==> src/rtl/vga_timing_ctrl.sv <==
// VGA raster timing: horizontal/vertical counters, sync generation and a
// registered colour/sync pin stage that tracks a fixed pixel-source latency.
module vga_timing_ctrl #(
  parameter int H_VISIBLE = 640,
  parameter int H_FP      = 16,
  parameter int H_SYNC    = 96,
  parameter int H_BP      = 48,
  parameter int V_VISIBLE = 480,
  parameter int V_FP      = 10,
  parameter int V_SYNC    = 2,
  parameter int V_BP      = 33,
  parameter int PIPE_DLY  = 1
) (
  input  logic       clk_vga,
  input  logic       rst_n,
  input  logic [7:0] RGB,
  output logic [9:0] x_ptr,
  output logic [9:0] y_ptr,
  output logic       video_on,
  output logic       line_tick,
  output logic       frame_tick,
  output logic       vga_hsync,
  output logic       vga_vsync,
  output logic [2:0] vga_r,
  output logic [2:0] vga_g,
  output logic [1:0] vga_b
);

  localparam int HT = H_VISIBLE + H_FP + H_SYNC + H_BP;
  localparam int VT = V_VISIBLE + V_FP + V_SYNC + V_BP;

  localparam logic [9:0] H_LAST   = 10'(HT - 1);
  localparam logic [9:0] V_LAST   = 10'(VT - 1);
  localparam logic [9:0] H_VIS    = 10'(H_VISIBLE);
  localparam logic [9:0] V_VIS    = 10'(V_VISIBLE);
  localparam logic [9:0] HS_START = 10'(H_VISIBLE + H_FP);
  localparam logic [9:0] HS_END   = 10'(H_VISIBLE + H_FP + H_SYNC - 1);
  localparam logic [9:0] VS_START = 10'(V_VISIBLE + V_FP);
  localparam logic [9:0] VS_END   = 10'(V_VISIBLE + V_FP + V_SYNC - 1);

  logic [9:0] h_cnt;
  logic [9:0] v_cnt;
  logic       hsync_raw;
  logic       vsync_raw;
  logic       hsync_dly;
  logic       vsync_dly;
  logic       video_dly;

  always_ff @(posedge clk_vga or negedge rst_n) begin
    if (!rst_n) begin
      h_cnt <= '0;
      v_cnt <= '0;
    end else if (h_cnt == H_LAST) begin
      h_cnt <= '0;
      v_cnt <= (v_cnt == V_LAST) ? 10'd0 : v_cnt + 10'd1;
    end else begin
      h_cnt <= h_cnt + 10'd1;
    end
  end

  assign x_ptr      = h_cnt;
  assign y_ptr      = v_cnt;
  assign video_on   = (h_cnt < H_VIS) && (v_cnt < V_VIS);
  assign line_tick  = (h_cnt == H_LAST);
  assign frame_tick = line_tick && (v_cnt == V_LAST);
  assign hsync_raw  = !((h_cnt >= HS_START) && (h_cnt <= HS_END));
  assign vsync_raw  = !((v_cnt >= VS_START) && (v_cnt <= VS_END));

  // Delay the timing flags so they line up with the pixel source's colour.
  generate
    if (PIPE_DLY == 0) begin : g_nodly
      assign hsync_dly = hsync_raw;
      assign vsync_dly = vsync_raw;
      assign video_dly = video_on;
    end else begin : g_dly
      logic hs_sh  [PIPE_DLY];
      logic vs_sh  [PIPE_DLY];
      logic vid_sh [PIPE_DLY];
      for (genvar gi = 0; gi < PIPE_DLY; gi++) begin : g_stage
        if (gi == 0) begin : g_first
          always_ff @(posedge clk_vga or negedge rst_n) begin
            if (!rst_n) begin
              hs_sh[0]  <= 1'b1;
              vs_sh[0]  <= 1'b1;
              vid_sh[0] <= 1'b0;
            end else begin
              hs_sh[0]  <= hsync_raw;
              vs_sh[0]  <= vsync_raw;
              vid_sh[0] <= video_on;
            end
          end
        end else begin : g_next
          always_ff @(posedge clk_vga or negedge rst_n) begin
            if (!rst_n) begin
              hs_sh[gi]  <= 1'b1;
              vs_sh[gi]  <= 1'b1;
              vid_sh[gi] <= 1'b0;
            end else begin
              hs_sh[gi]  <= hs_sh[gi-1];
              vs_sh[gi]  <= vs_sh[gi-1];
              vid_sh[gi] <= vid_sh[gi-1];
            end
          end
        end
      end
      assign hsync_dly = hs_sh[PIPE_DLY-1];
      assign vsync_dly = vs_sh[PIPE_DLY-1];
      assign video_dly = vid_sh[PIPE_DLY-1];
    end
  endgenerate

  // Colour is gated here so blanking-interval RGB never reaches the pins.
  always_ff @(posedge clk_vga or negedge rst_n) begin
    if (!rst_n) begin
      vga_hsync <= 1'b1;
      vga_vsync <= 1'b1;
      {vga_r, vga_g, vga_b} <= 8'h00;
    end else begin
      vga_hsync <= hsync_dly;
      vga_vsync <= vsync_dly;
      {vga_r, vga_g, vga_b} <= video_dly ? RGB : 8'h00;
    end
  end

endmodule

==> config.mk <==
export PLATFORM = asap7
export DESIGN_NAME = vga_timing_ctrl
export DESIGN_NICKNAME = d
export VERILOG_FILES = /design/src/rtl/vga_timing_ctrl.sv
export SDC_FILE = /design/constraint.sdc
export NUM_CORES = 1
export LEC_CHECK = 0
export ABC_AREA = 1
export BUFFER_PORTS_ARGS = -buffer_cell BUFx4_ASAP7_75t_R
export CORE_MARGIN = 1.2
export CORE_UTILIZATION = 39
export CORNER = TC
export CTS_CLUSTER_SIZE = 25
export DETAILED_ROUTE_END_ITERATION = 7
export PLACE_DENSITY = 0.69
export RECOVER_POWER = 100
export SETUP_SLACK_MARGIN = 40.0
export SLEW_MARGIN = 20
export SYNTH_ARGS = -nofsm -noshare
export SYNTH_HDL_FRONTEND = slang
export SYNTH_SLANG_ARGS = --single-unit
==> constraint.sdc <==
# times in ps, capacitances in fF
create_clock -name clk_vga -period 242 [get_ports clk_vga]
set_input_delay 60.5 -clock clk_vga [delete_from_list [all_inputs] [get_ports clk_vga]]
set_output_delay 60.5 -clock clk_vga [all_outputs]
set_load 0.5 [all_outputs]
; After elaboration in Yosys (flattened, before gate mapping)
; Cells that the tools add are included.
[word_totals]
register_bits = 33
elab_cells = 29
output_inout_bits = 33
in_bits = 10
[op_classes]
n_mux = 3
order_cmp = 6
n_eq_ne = 2
reduce_logical = 6
add_sub_neg = 2
[ops]
columns = op, count
row1 = "10-bit by 1-bit adder with 10-bit output, second input constant", 2
row2 = "10-bit == test, second input constant", 2
row3 = 10-bit 2-to-1 mux, 2
row4 = "10-bit greater-or-equal comparator, second input constant", 1
row5 = "10-bit by 9-bit greater-or-equal comparator with 1-bit output, second input constant", 1
row6 = "10-bit less-or-equal comparator, second input constant", 1
row7 = "10-bit by 9-bit less-or-equal comparator with 1-bit output, second input constant", 1
row8 = "10-bit less-than comparator, second input constant", 1
row9 = "10-bit by 9-bit less-than comparator with 1-bit output, second input constant", 1
row10 = 8-bit 2-to-1 mux, 1
row11 = 1-bit logical AND, 4
row12 = 1-bit zero test, 2

; Logic depth before layout (Yosys ltp)
; Gate-level depths: netlist of run 1.
[logic_depth]
word_depth = 3
depth_mapped = 8
depth_no_buf = 7

; Worst setup path before layout of run 1
; OpenSTA, ideal clock, no wires.
[synth_timing]
path_kind = reg2out
start = register h_cnt[0], in the netlist x_ptr[0]
end = output frame_tick
stages_incl_launch_ff = 6
t_required_ps = 181.5
n_path_buf = 0
t_arrival_ps = 187.3
path_slack_ps = -5.8
cell_sequence = DFFASRHQNx1 -> NOR2x2 -> NAND3x2 -> INVx2 -> NAND3x1 -> NOR2x1
[synth_between]
elab_chain_len = 2
[synth_rtl]
columns = element, line_no
row1 = start: declaration, 41  ; logic [9:0] h_cnt;
row2 = start signal: assignment, 57  ; h_cnt <= h_cnt + 10'd1;
row3 = 10-bit == test, 64  ; assign line_tick = (h_cnt == H_LAST);
row4 = 1-bit logical AND, 65  ; assign frame_tick = line_tick && (v_cnt == V_LAST);
row5 = end: declaration, 21  ; output logic frame_tick,
; Every way passes these cells.

; Worst setup path in the final report of run 1
[layout_timing]
start = register v_cnt[8], in the netlist y_ptr[8]
end = output frame_tick
[layout_between]
elab_chain_len = 2
[layout_rtl]
columns = element, line_no
row1 = start: declaration, 42  ; logic [9:0] v_cnt;
row2 = start signal: assignment, 55  ; v_cnt <= (v_cnt == V_LAST) ? 10'd0 : v_cnt + 10'd1;
row3 = 10-bit == test, 65
row4 = 1-bit logical AND, 65
; Every way passes these cells.

==> impl_metrics.csv, run 1 <==
group,metric,value,unit
synthesis,synth_comb_area_leader,"simple AND/OR/NAND/NOR gates",
synthesis,synthArstFlopShare,1.00,
clocking,numCtsBuffers,5,
clocking,cts_sinks,33,
final_layout,register_area,12.5,um^2
synthesis,ys.warnings.count,1,
setup_path,r2r_slack,-19,ps
setup_path,crit_fanout,3,
die,core,66.9,um^2
die,ioPinCount,43,
worst_hold_path,holdPathEnd,"vga_g[1]",
timing,finalCritPeriodShare,1.24,
global_routing,grt.total_usage,0.0632,
setup_path,worst_r2r_endpoint,"y_ptr[8]",
synthesis,synth_xor_area_frac,0.0649,
setup_path,startpoint_type,"flip-flop",
global_routing,grt_pass1_vias,2041,
die,start_util,0.406,
drt,wl,625,um
power,power_density,5160,nW/um^2
final_layout,antennaDiodeCount,0,
worst_hold_path,hp-class,"primary input to flip-flop",
synthesis,synth_area,27.2,um^2
timing,fin_ws,-58.7,ps
place,postPlaceCellArea,37.5,um^2
drt,routedWlPerCell,1.49,um
setup_path,critPathCaptureType,"output pin",
setup_path,rr_worst_depth,9,
final_layout,fillers,311,
timing,report.final.slew_viol_count,0,
synthesis,synth_compound_area_frac,0.0660,
global_routing,grt_first_pass_wirelength,919,um
place,numPortBuffers,42,
global_routing,busiest_layer,"M2",
timing,worst_slew_pin_slew,151,ps
final_layout,synthToLayoutAreaGrowth,72.8,%
die,dieArea,115,um^2
final_layout,multi_input_area,13.3,um^2
setup_path,critical_path_class,"flip-flop to output pin",
global_routing,m4_usage,0.0185,
final_layout,nets,368,
clocking,htreeDepth,2,
drt,num_vias,2122,
clocking,clk_pin_slew,31,ps
global_routing,grt_max_degree,34,
drt,drtIter0Drc,23,
clocking,clockRootBuffer,"BUFx2",
die,rows,30,
setup_path,arrival,240,ps
clocking,insertion_delay,51,ps
worst_hold_path,min_path_cells,3,
timing,slew_headroom,0.527,
power,peakVddDrop,2.04,mV
synthesis,ys_seq_area_frac,0.461,
synthesis,yosys.area_share.simple,0.308,
job,max_cap_viol_count,0,
global_routing,grt_overflow,0,
drt,drc,0,
timing,finalSetupViolations,15,
timing,fin_tns_setup,-280,ps
timing,fin_crit,301,ps
outcome,status,"finished, violations left",
drt,dr.pass1.iters,3,
synthesis,ys_ff_latch,33,
drt,vias_per_cell,5.06,
place,dp_hpwl,394,um
setup_path,critPathRequiredTime,182,ps
synthesis,synth_cell_types,30,
clocking,clockBufferDepth,2,
clocking,cts_tree,"built",
power,p_leak,57.7,nW
die,die_y,10.7,um
clocking,ctsHoldBuffers,0,
timing,timing.fmax,3330,MHz
final_layout,final_cell_area,46.9,um^2
setup_path,r2r_start,"x_ptr[1]",
final_layout,drive_gt1_frac,0.560,
synthesis,synthAdderAreaFrac,0,
timing,rsz0062_at_grt,"true",
timing,hold_viol,0,
global_routing,use_m3,0.128,
timing,fin_skew,4.06,ps
worst_hold_path,hp-start,"RGB[3]",
global_routing,grt_util_m2,0.136,
outcome,violations,"setup timing",
final_layout,utilization,0.702,
synthesis,syn-instance-count,193,
place,gp_congestion,0.519,
synthesis,syn_avg_cell_area,0.141,um^2
die,die_x,10.7,um
synthesis,synthFlopType,"DFFASRHQNx1",
drt,antenna_left,0,
[sequential cells by signal, summed over array words and instances, names as in the netlist]
register      cells
vga_b             2
g_dly.vid_sh      1
vga_vsync         1
g_dly.hs_sh       1
vga_g             3
vga_hsync         1
x_ptr            10
y_ptr            10
g_dly.vs_sh       1
vga_r             3
[worst max-delay path, cell delays in order (launching register included)]
cell	delay [ps]
DFFASRHQNx1	69
INVx2	18
NOR2x1	19
NAND2x1	17
OR3x1	33
NOR2x1	14
BUFx4f	18
[kinds of logic after synthesis]
family,count (synthesis)
AOI/OAI and AO/OA,16
xor gates and xnor gates,11
buffers and inverters,52
DFF,33
other,1
and+or+nand+nor,80
[per-layer routing]
layer	wire length, um	up-vias
M4	50	25
M5	26	0
M1	-	861
M2	236	1128
M6	0	0
M3	311	108
M7	0	-
[final cells by class]
cell class              instances  share of cell area
flip-flops and latches         33               0.266
well taps                      60              0.0373
multi-input cells             107               0.284
inverters                      49              0.0581
clock buffers                   8              0.0180
repair buffers                129               0.306
tie cells                      33              0.0307
[through the flow]
stage | instances | hold WS [ps] | setup slack, ps | power (mW)
after floorplan | 225 | 33.8 | -0.686 | 0.121
after global placement | 356 | 46.8 | -15.6 | 0.132
after detailed placement | 356 | 47.1 | -16.9 | 0.132
after CTS | 404 | 16.6 | -56.8 | 0.245
after global routing | 419 | 24.2 | -70.4 | 0.251
final | 419 | 27.6 | -58.7 | 0.242
[Yosys cell counts (2+ instances only)]
master | count | area share
OAI21x1 | 8 | 0.034
NOR2x2 | 4 | 0.021
NAND2x1 | 25 | 0.081
NAND3x1 | 6 | 0.035
DFFASRHQNx1 | 33 | 0.46
OR3x1 | 3 | 0.0097
AND3x1 | 4 | 0.013
INVx1 | 37 | 0.060
INVx2 | 10 | 0.021
AND4x1 | 2 | 0.0075
NOR3x1 | 2 | 0.012
NOR2x1 | 27 | 0.087
AO21x1 | 2 | 0.0064
XOR2x2 | 11 | 0.065
AOI21x1 | 4 | 0.017
[worst max-delay path by stage]
stage | from | endpoint | slack [ps] | cells after the start
final | y_ptr[8] | frame_tick | -59 | 6
after global routing | y_ptr[8] | frame_tick | -70 | 6
after CTS | x_ptr[8] | video_on | -57 | 5
after detailed placement | x_ptr[7] | frame_tick | -17 | 7
after global placement | x_ptr[7] | frame_tick | -16 | 7
after floorplan | x_ptr[0] | frame_tick | -0.7 | 5
[layout by cell type (no fill, tap or decap), types with 3 or more instances in the layout]
cell type | Yosys | routed
AND3x1 | 4 | 4
AOI21x1 | 4 | 4
BUFx2 | 1 | 9
BUFx3 | 1 | 59
BUFx4 | 0 | 8
BUFx4f | 0 | 15
BUFx6f | 1 | 44
DFFASRHQNx1 | 33 | 33
INVx1 | 37 | 25
INVx2 | 10 | 15
INVx3 | 1 | 4
INVx4 | 0 | 3
NAND2x1 | 25 | 15
NAND2x2 | 1 | 11
NAND3x1 | 6 | 3
NAND3x2 | 1 | 4
NOR2x1 | 27 | 23
NOR2x2 | 4 | 8
OAI21x1 | 8 | 8
OR3x1 | 3 | 3
TIEHIx1 | 1 | 33
XOR2x2 | 11 | 11
[power by group]
group | internal [mW] | switching [mW]
clock network | 0.0595 | 0.0543
registers | 0.110 | 0.000557
logic | 0.00732 | 0.0102
total | 0.177 | 0.0651
[timing repair]
action,in CTS,in global routing
endpoints found under the setup margin,47,52
setup buffers,40,15
resized for setup,105,19
pin swaps,38,24
No activity file was read; power rests on OpenSTA's default activity.
==> run 2, diff against run 1 <==
--- a/config.mk
+++ b/config.mk
@@ -6,7 +6,8 @@
 export NUM_CORES = 1
 export LEC_CHECK = 0
 export ABC_AREA = 1
-export BUFFER_PORTS_ARGS = -buffer_cell BUFx4_ASAP7_75t_R
+export BUFFER_PORTS_ARGS = -buffer_cell BUFx2_ASAP7_75t_R
+export CORE_ASPECT_RATIO = 1.4
 export CORE_MARGIN = 1.2
 export CORE_UTILIZATION = 39
 export CORNER = TC
==> run 2 against run 1 <==
Compared with the run above:
- the run still ends with setup timing unresolved
- setup slack got worse by 0.21 ps
- first-iteration DRC count grew 61%
- clock power fell by 13%
- sequential power about the same
- cell area fell by 5.3%
- hold slack worse by 11 ps
- non-clock buffer count fell by 12
- via count fell by 1.9%
- critical path depth shrank 1
- power down 6.7%
- critical path type unchanged
- largest cell class is now multi-input gates
==> impl_metrics.csv, run 2 (synthesized netlist as in run 1, its figures left out) <==
group,metric,value,unit
outcome,status,"finished, violations left",
outcome,violations,"setup timing",
timing,fin_crit,301,ps
timing,rsz0062_at_grt,"true",
clocking,ctsHoldBuffers,0,
clocking,clockRootBuffer,"BUFx2",
timing,hold_viol,0,
final_layout,synthToLayoutAreaGrowth,63.7,%
setup_path,crit_start,"x_ptr[8]",
clocking,cts_sinks,33,
drt,drc,0,
die,rows,36,
setup_path,startpoint_type,"flip-flop",
timing,fin_ws,-58.9,ps
timing,worst_slew_pin_slew,127,ps
timing,report.final.slew_viol_count,0,
die,ioPinCount,43,
clocking,cts_tree,"built",
place,numPortBuffers,42,
timing,finalSetupViolations,14,
timing,fin_skew,4.50,ps
setup_path,crit_fanout,2,
setup_path,arrival,240,ps
final_layout,final_common_cell,"BUFx3",
drt,drtIter0Drc,37,
drt,vias_per_cell,4.97,
timing,timing.fmax,3320,MHz
global_routing,grt_max_degree,27,
setup_path,rr_worst_depth,7,
place,dp_hpwl,392,um
timing,finalCritPeriodShare,1.24,
final_layout,antennaDiodeCount,0,
final_layout,layout_common_cells,"77 x BUFx3, 33 x DFFASRHQNx1, 33 x TIEHIx1",
drt,routedWlPerCell,1.33,um
setup_path,critPathCaptureType,"output pin",
place,gp_congestion,0.526,
clocking,insertion_delay,53,ps
setup_path,critPathTopFamily,"flip-flops",
global_routing,grt_pass1_vias,2083,
clocking,clockBufferDepth,2,
clocking,htreeDepth,2,
power,power_density,5090,nW/um^2
drt,antenna_left,0,
setup_path,crit_chain,"BUFx3, AND3x1, INVx1, AND4x1, BUFx3",
power,p_leak,49.9,nW
drt,wl,556,um
final_layout,drive_gt1_frac,0.548,
clocking,clk_pin_slew,33,ps
final_layout,nets,356,
setup_path,r2r_start,"x_ptr[9]",
setup_path,cp.depth,5,
die,core,67.7,um^2
die,start_util,0.401,
clocking,numCtsBuffers,5,
setup_path,crit_top_cell,"BUFx3",
final_layout,utilization,0.657,
final_layout,fillers,333,
setup_path,critPathRequiredTime,182,ps
setup_path,critPathBufInv,3,
global_routing,grt.total_usage,0.0615,
global_routing,grt_overflow,0,
timing,slew_headroom,0.604,
drt,dr.pass1.iters,3,
job,max_cap_viol_count,0,
power,peakVddDrop,2.22,mV
global_routing,grt_first_pass_wirelength,910,um
setup_path,critical_path_class,"flip-flop to output pin",
drt,num_vias,2081,
setup_path,critPathMaxStageDelay,75,ps
die,die_y,12.3,um
die,die_x,9.45,um
die,dieArea,116,um^2
setup_path,critPathSlowestCell,"DFFASRHQNx1",
timing,fin_tns_setup,-237,ps
worst_hold_path,hp-class,"primary input to asynchronous set/reset pin",
run 2: cell types whose count changed in the layout (fill, tap and decap cells not counted), sizes merged:
cell and delta:
BUF -14, INV +2
run 2: area by class of cell:
| class | count | area [um^2] | share of cell area |
|---|---|---|---|
| Tap cell | 72 | 2.10 | 0.0472 |
| Multi-Input combinational cell | 107 | 13.5 | 0.303 |
| Tie cell | 33 | 1.44 | 0.0325 |
| Inverter | 49 | 2.68 | 0.0603 |
| Sequential cell | 33 | 12.5 | 0.281 |
| Clock buffer | 6 | 0.569 | 0.0128 |
| Clock inverter | 2 | 0.146 | 0.00328 |
| Timing Repair Buffer | 117 | 11.5 | 0.259 |
run 2: power by group:
group	internal [mW]	switching, mW	leakage (nW)	total [mW]
Sequential	0.110	0.000556	5.51	0.111
Combinational	0.00559	0.00990	43.6	0.0155
Clock	0.0416	0.0581	0.801	0.0997
run 2: stage by stage:
| stage | hold slack, ps | power [mW] | instances | area, um^2 | setup WS [ps] |
|---|---|---|---|---|---|
| after floorplan | 33.8 | 0.121 | 225 | 29.0 | -0.686 |
| after global placement | 47.3 | 0.129 | 365 | 36.4 | -8.18 |
| after detailed placement | 47.1 | 0.130 | 365 | 36.4 | -9.34 |
| after CTS | 15.7 | 0.228 | 403 | 41.8 | -60.3 |
| after global routing | 11.7 | 0.235 | 419 | 44.5 | -72.0 |
| final | 16.7 | 0.226 | 419 | 44.5 | -58.9 |
run 2: metal layers:
| layer | vias up | GRT usage | wire length (um) |
|---|---|---|---|
| M2 | 1134 | 0.110 | 175 |
| M4 | 30 | 0.0191 | 36 |
| M5 | 0 | 0.0262 | 27 |
| M7 | - | 0 | 0 |
| M3 | 80 | 0.142 | 317 |
| M6 | 0 | 0 | 0 |
| M1 | 837 | - | - |
run 2: timing repair:
action	in CTS	in global routing
pin swaps	24	21
resized for setup	75	28
setup buffers	30	16
endpoints found under the setup margin	47	49
run 2: worst paths after layout:
| check | endpoint | slack (ps) |
|---|---|---|
| worst max-delay path | video_on | -59 |
| worst min-delay path | vga_b[0] | 17 |
| worst max register to register | y_ptr[2] | -4 |
| worst min register to register | vga_hsync | 46 |
| max in group asynchronous | vga_g[0] | 143 |
| min in group clk_vga | vga_b[0] | 17 |
==> run 3, diff against run 2 <==
--- a/config.mk
+++ b/config.mk
@@ -9,11 +9,11 @@
 export BUFFER_PORTS_ARGS = -buffer_cell BUFx2_ASAP7_75t_R
 export CORE_ASPECT_RATIO = 1.4
 export CORE_MARGIN = 1.2
-export CORE_UTILIZATION = 39
+export CORE_UTILIZATION = 50
 export CORNER = TC
 export CTS_CLUSTER_SIZE = 25
 export DETAILED_ROUTE_END_ITERATION = 7
-export PLACE_DENSITY = 0.69
+export PLACE_DENSITY = 0.83
 export RECOVER_POWER = 100
 export SETUP_SLACK_MARGIN = 40.0
 export SLEW_MARGIN = 20
==> run 3 against run 2 <==
Compared with the run above:
- critical path depth grew 1
- register-to-register slack worse by 2 ps
- via count increased by 7.4%
- the run still ends with setup timing unresolved
- routed wire length up 23%
- flip-flop and latch count is the same
- cell count decreased by 0.72%
- cell area rose by 0.46%
- highest routed layer unchanged
- utilization up 21 points
- critical endpoint unchanged
- first-iteration DRC count decreased by 46%
- clock skew increased by 1.8 ps
- largest power group is now the clock network
- non-clock buffer count up 7
- power increased by 7.4%
==> impl_metrics.csv, run 3 (synthesized netlist as in run 1, its figures left out) <==
group,metric,value,unit
die,rows,31,
drt,vias_per_cell,5.37,
clocking,htreeDepth,2,
clocking,ctsHoldBuffers,0,
drt,num_vias,2234,
timing,report.final.slew_viol_count,0,
global_routing,grt_max_degree,25,
final_layout,fillers,191,
final_layout,final_common_cell,"BUFx3",
setup_path,startpoint_type,"flip-flop",
timing,holdWs,16.4,ps
setup_path,critPathCaptureType,"output pin",
timing,slew_headroom,0.652,
setup_path,crit_fanout,2,
setup_path,critPathBufInv,4,
place,place_inst,355,
setup_path,critical_path_class,"flip-flop to output pin",
outcome,status,"finished, violations left",
die,start_util,0.527,
final_layout,drive_gt1_frac,0.554,
setup_path,critPathRequiredTime,182,ps
drt,dr.pass1.iters,2,
setup_path,crit_top_cell,"BUFx3",
die,core,51.5,um^2
clocking,clockRootBuffer,"BUFx2",
timing,hold_viol,0,
clocking,cts_sinks,33,
final_layout,antennaDiodeCount,0,
setup_path,r2r_slack,-6,ps
global_routing,grt_overflow,0,
timing,timing.fmax,3240,MHz
final_layout,synthToLayoutAreaGrowth,64.4,%
power,peakVddDrop,2.03,mV
clocking,insertion_delay,54,ps
drt,routedWlPerCell,1.65,um
setup_path,crit_chain,"BUFx3, INVx2, AND3x1, INVx1, AND4x1, BUFx3",
final_layout,nets,363,
die,ioPinCount,43,
place,dp_hpwl,408,um
drt,wl,685,um
setup_path,arrival,248,ps
setup_path,critPathSlowestCell,"DFFASRHQNx1",
place,numPortBuffers,42,
setup_path,rr_worst_depth,8,
timing,fin_ws,-66.7,ps
setup_path,worst_r2r_endpoint,"x_ptr[8]",
timing,fin_crit,309,ps
setup_path,critPathTopFamily,"flip-flops",
timing,finalCritPeriodShare,1.28,
timing,finalSetupViolations,18,
clocking,clk_pin_slew,34,ps
place,gp_congestion,0.496,
timing,fin_skew,6.27,ps
power,p_leak,51.1,nW
timing,worst_slew_pin_slew,111,ps
global_routing,grt_first_pass_wirelength,987,um
power,report.power.total,0.243,mW
job,max_cap_viol_count,0,
global_routing,grt_pass1_vias,2146,
outcome,violations,"setup timing",
drt,antenna_left,0,
timing,rsz0062_at_grt,"true",
die,dieArea,96.0,um^2
clocking,clockBufferDepth,2,
final_layout,stdcell_count,416,
power,power_density,5440,nW/um^2
timing,fin_tns_setup,-305,ps
drt,drc,0,
worst_hold_path,hp-class,"primary input to asynchronous set/reset pin",
setup_path,r2r_start,"x_ptr[4]",
clocking,cts_tree,"built",
final_layout,layout_common_cells,"73 x BUFx3, 33 x DFFASRHQNx1, 33 x TIEHIx1",
drt,drtIter0Drc,20,
die,die_y,11.1,um
clocking,numCtsBuffers,5,
die,die_x,8.63,um
global_routing,grt.total_usage,0.0817,
setup_path,critPathMaxStageDelay,69,ps
## run 3: cell types whose count changed in the layout (fill, tap and decap cells not counted), sizes merged
cell,before,now
INV,51,50
BUF,123,131
## run 3: per-layer routing
metal / global-route usage / routed length [um] / vias up
M7: 0 / 0 / -
M6: 0 / 0 / 0
M5: 0.0273 / 38 / 0
M4: 0.0314 / 49 / 38
M3: 0.194 / 391 / 109
M2: 0.141 / 206 / 1235
M1: - / - / 852
## run 3: stage by stage
step | utilization | cell area, um^2 | worst slack, ps
floorplan | - | 29.0 | -0.686
global placement | 0.702 | 36.2 | 0.0609
detailed placement | 0.702 | 36.2 | -4.70
CTS | 0.824 | 42.5 | -57.0
global route | 0.867 | 44.7 | -77.3
finish | 0.867 | 44.7 | -66.7
## run 3: where the power goes
part           switching (mW)  internal, mW  leakage, nW
sequential           0.000579         0.110         5.51
combinational          0.0103       0.00485         44.6
clock                  0.0595        0.0574         1.06
## run 3: what timing repair did
| action | 4_1_cts | 5_1_grt |
|---|---|---|
| pin swaps | 24 | 20 |
| gates resized for setup | 82 | 17 |
| setup endpoints to repair | 48 | 51 |
| setup buffers | 36 | 17 |
| hold endpoints to repair | 0 | 0 |
## run 3: area by class of cell
type	instances	area, um^2	share of cell area
Multi-Input combinational cell	107	13.3	0.298
Sequential cell	33	12.5	0.280
Timing Repair Buffer	124	12.1	0.271
Inverter	49	2.65	0.0594
Tap cell	62	1.81	0.0405
Tie cell	33	1.44	0.0323
Clock buffer	7	0.773	0.0173
Clock inverter	1	0.0875	0.00196
## run 3: how the worst max path moves through the flow
stage          startpoint  depth (start not counted)         end  slack [ps]
3_3_place_gp     x_ptr[7]                          7  frame_tick        0.06
4_1_cts          x_ptr[8]                          5    video_on         -57
6_report         x_ptr[7]                          6    video_on         -67
2_1_floorplan    x_ptr[0]                          5  frame_tick        -0.7
5_1_grt          x_ptr[7]                          6    video_on         -77
3_5_place_dp     x_ptr[7]                          7  frame_tick          -5
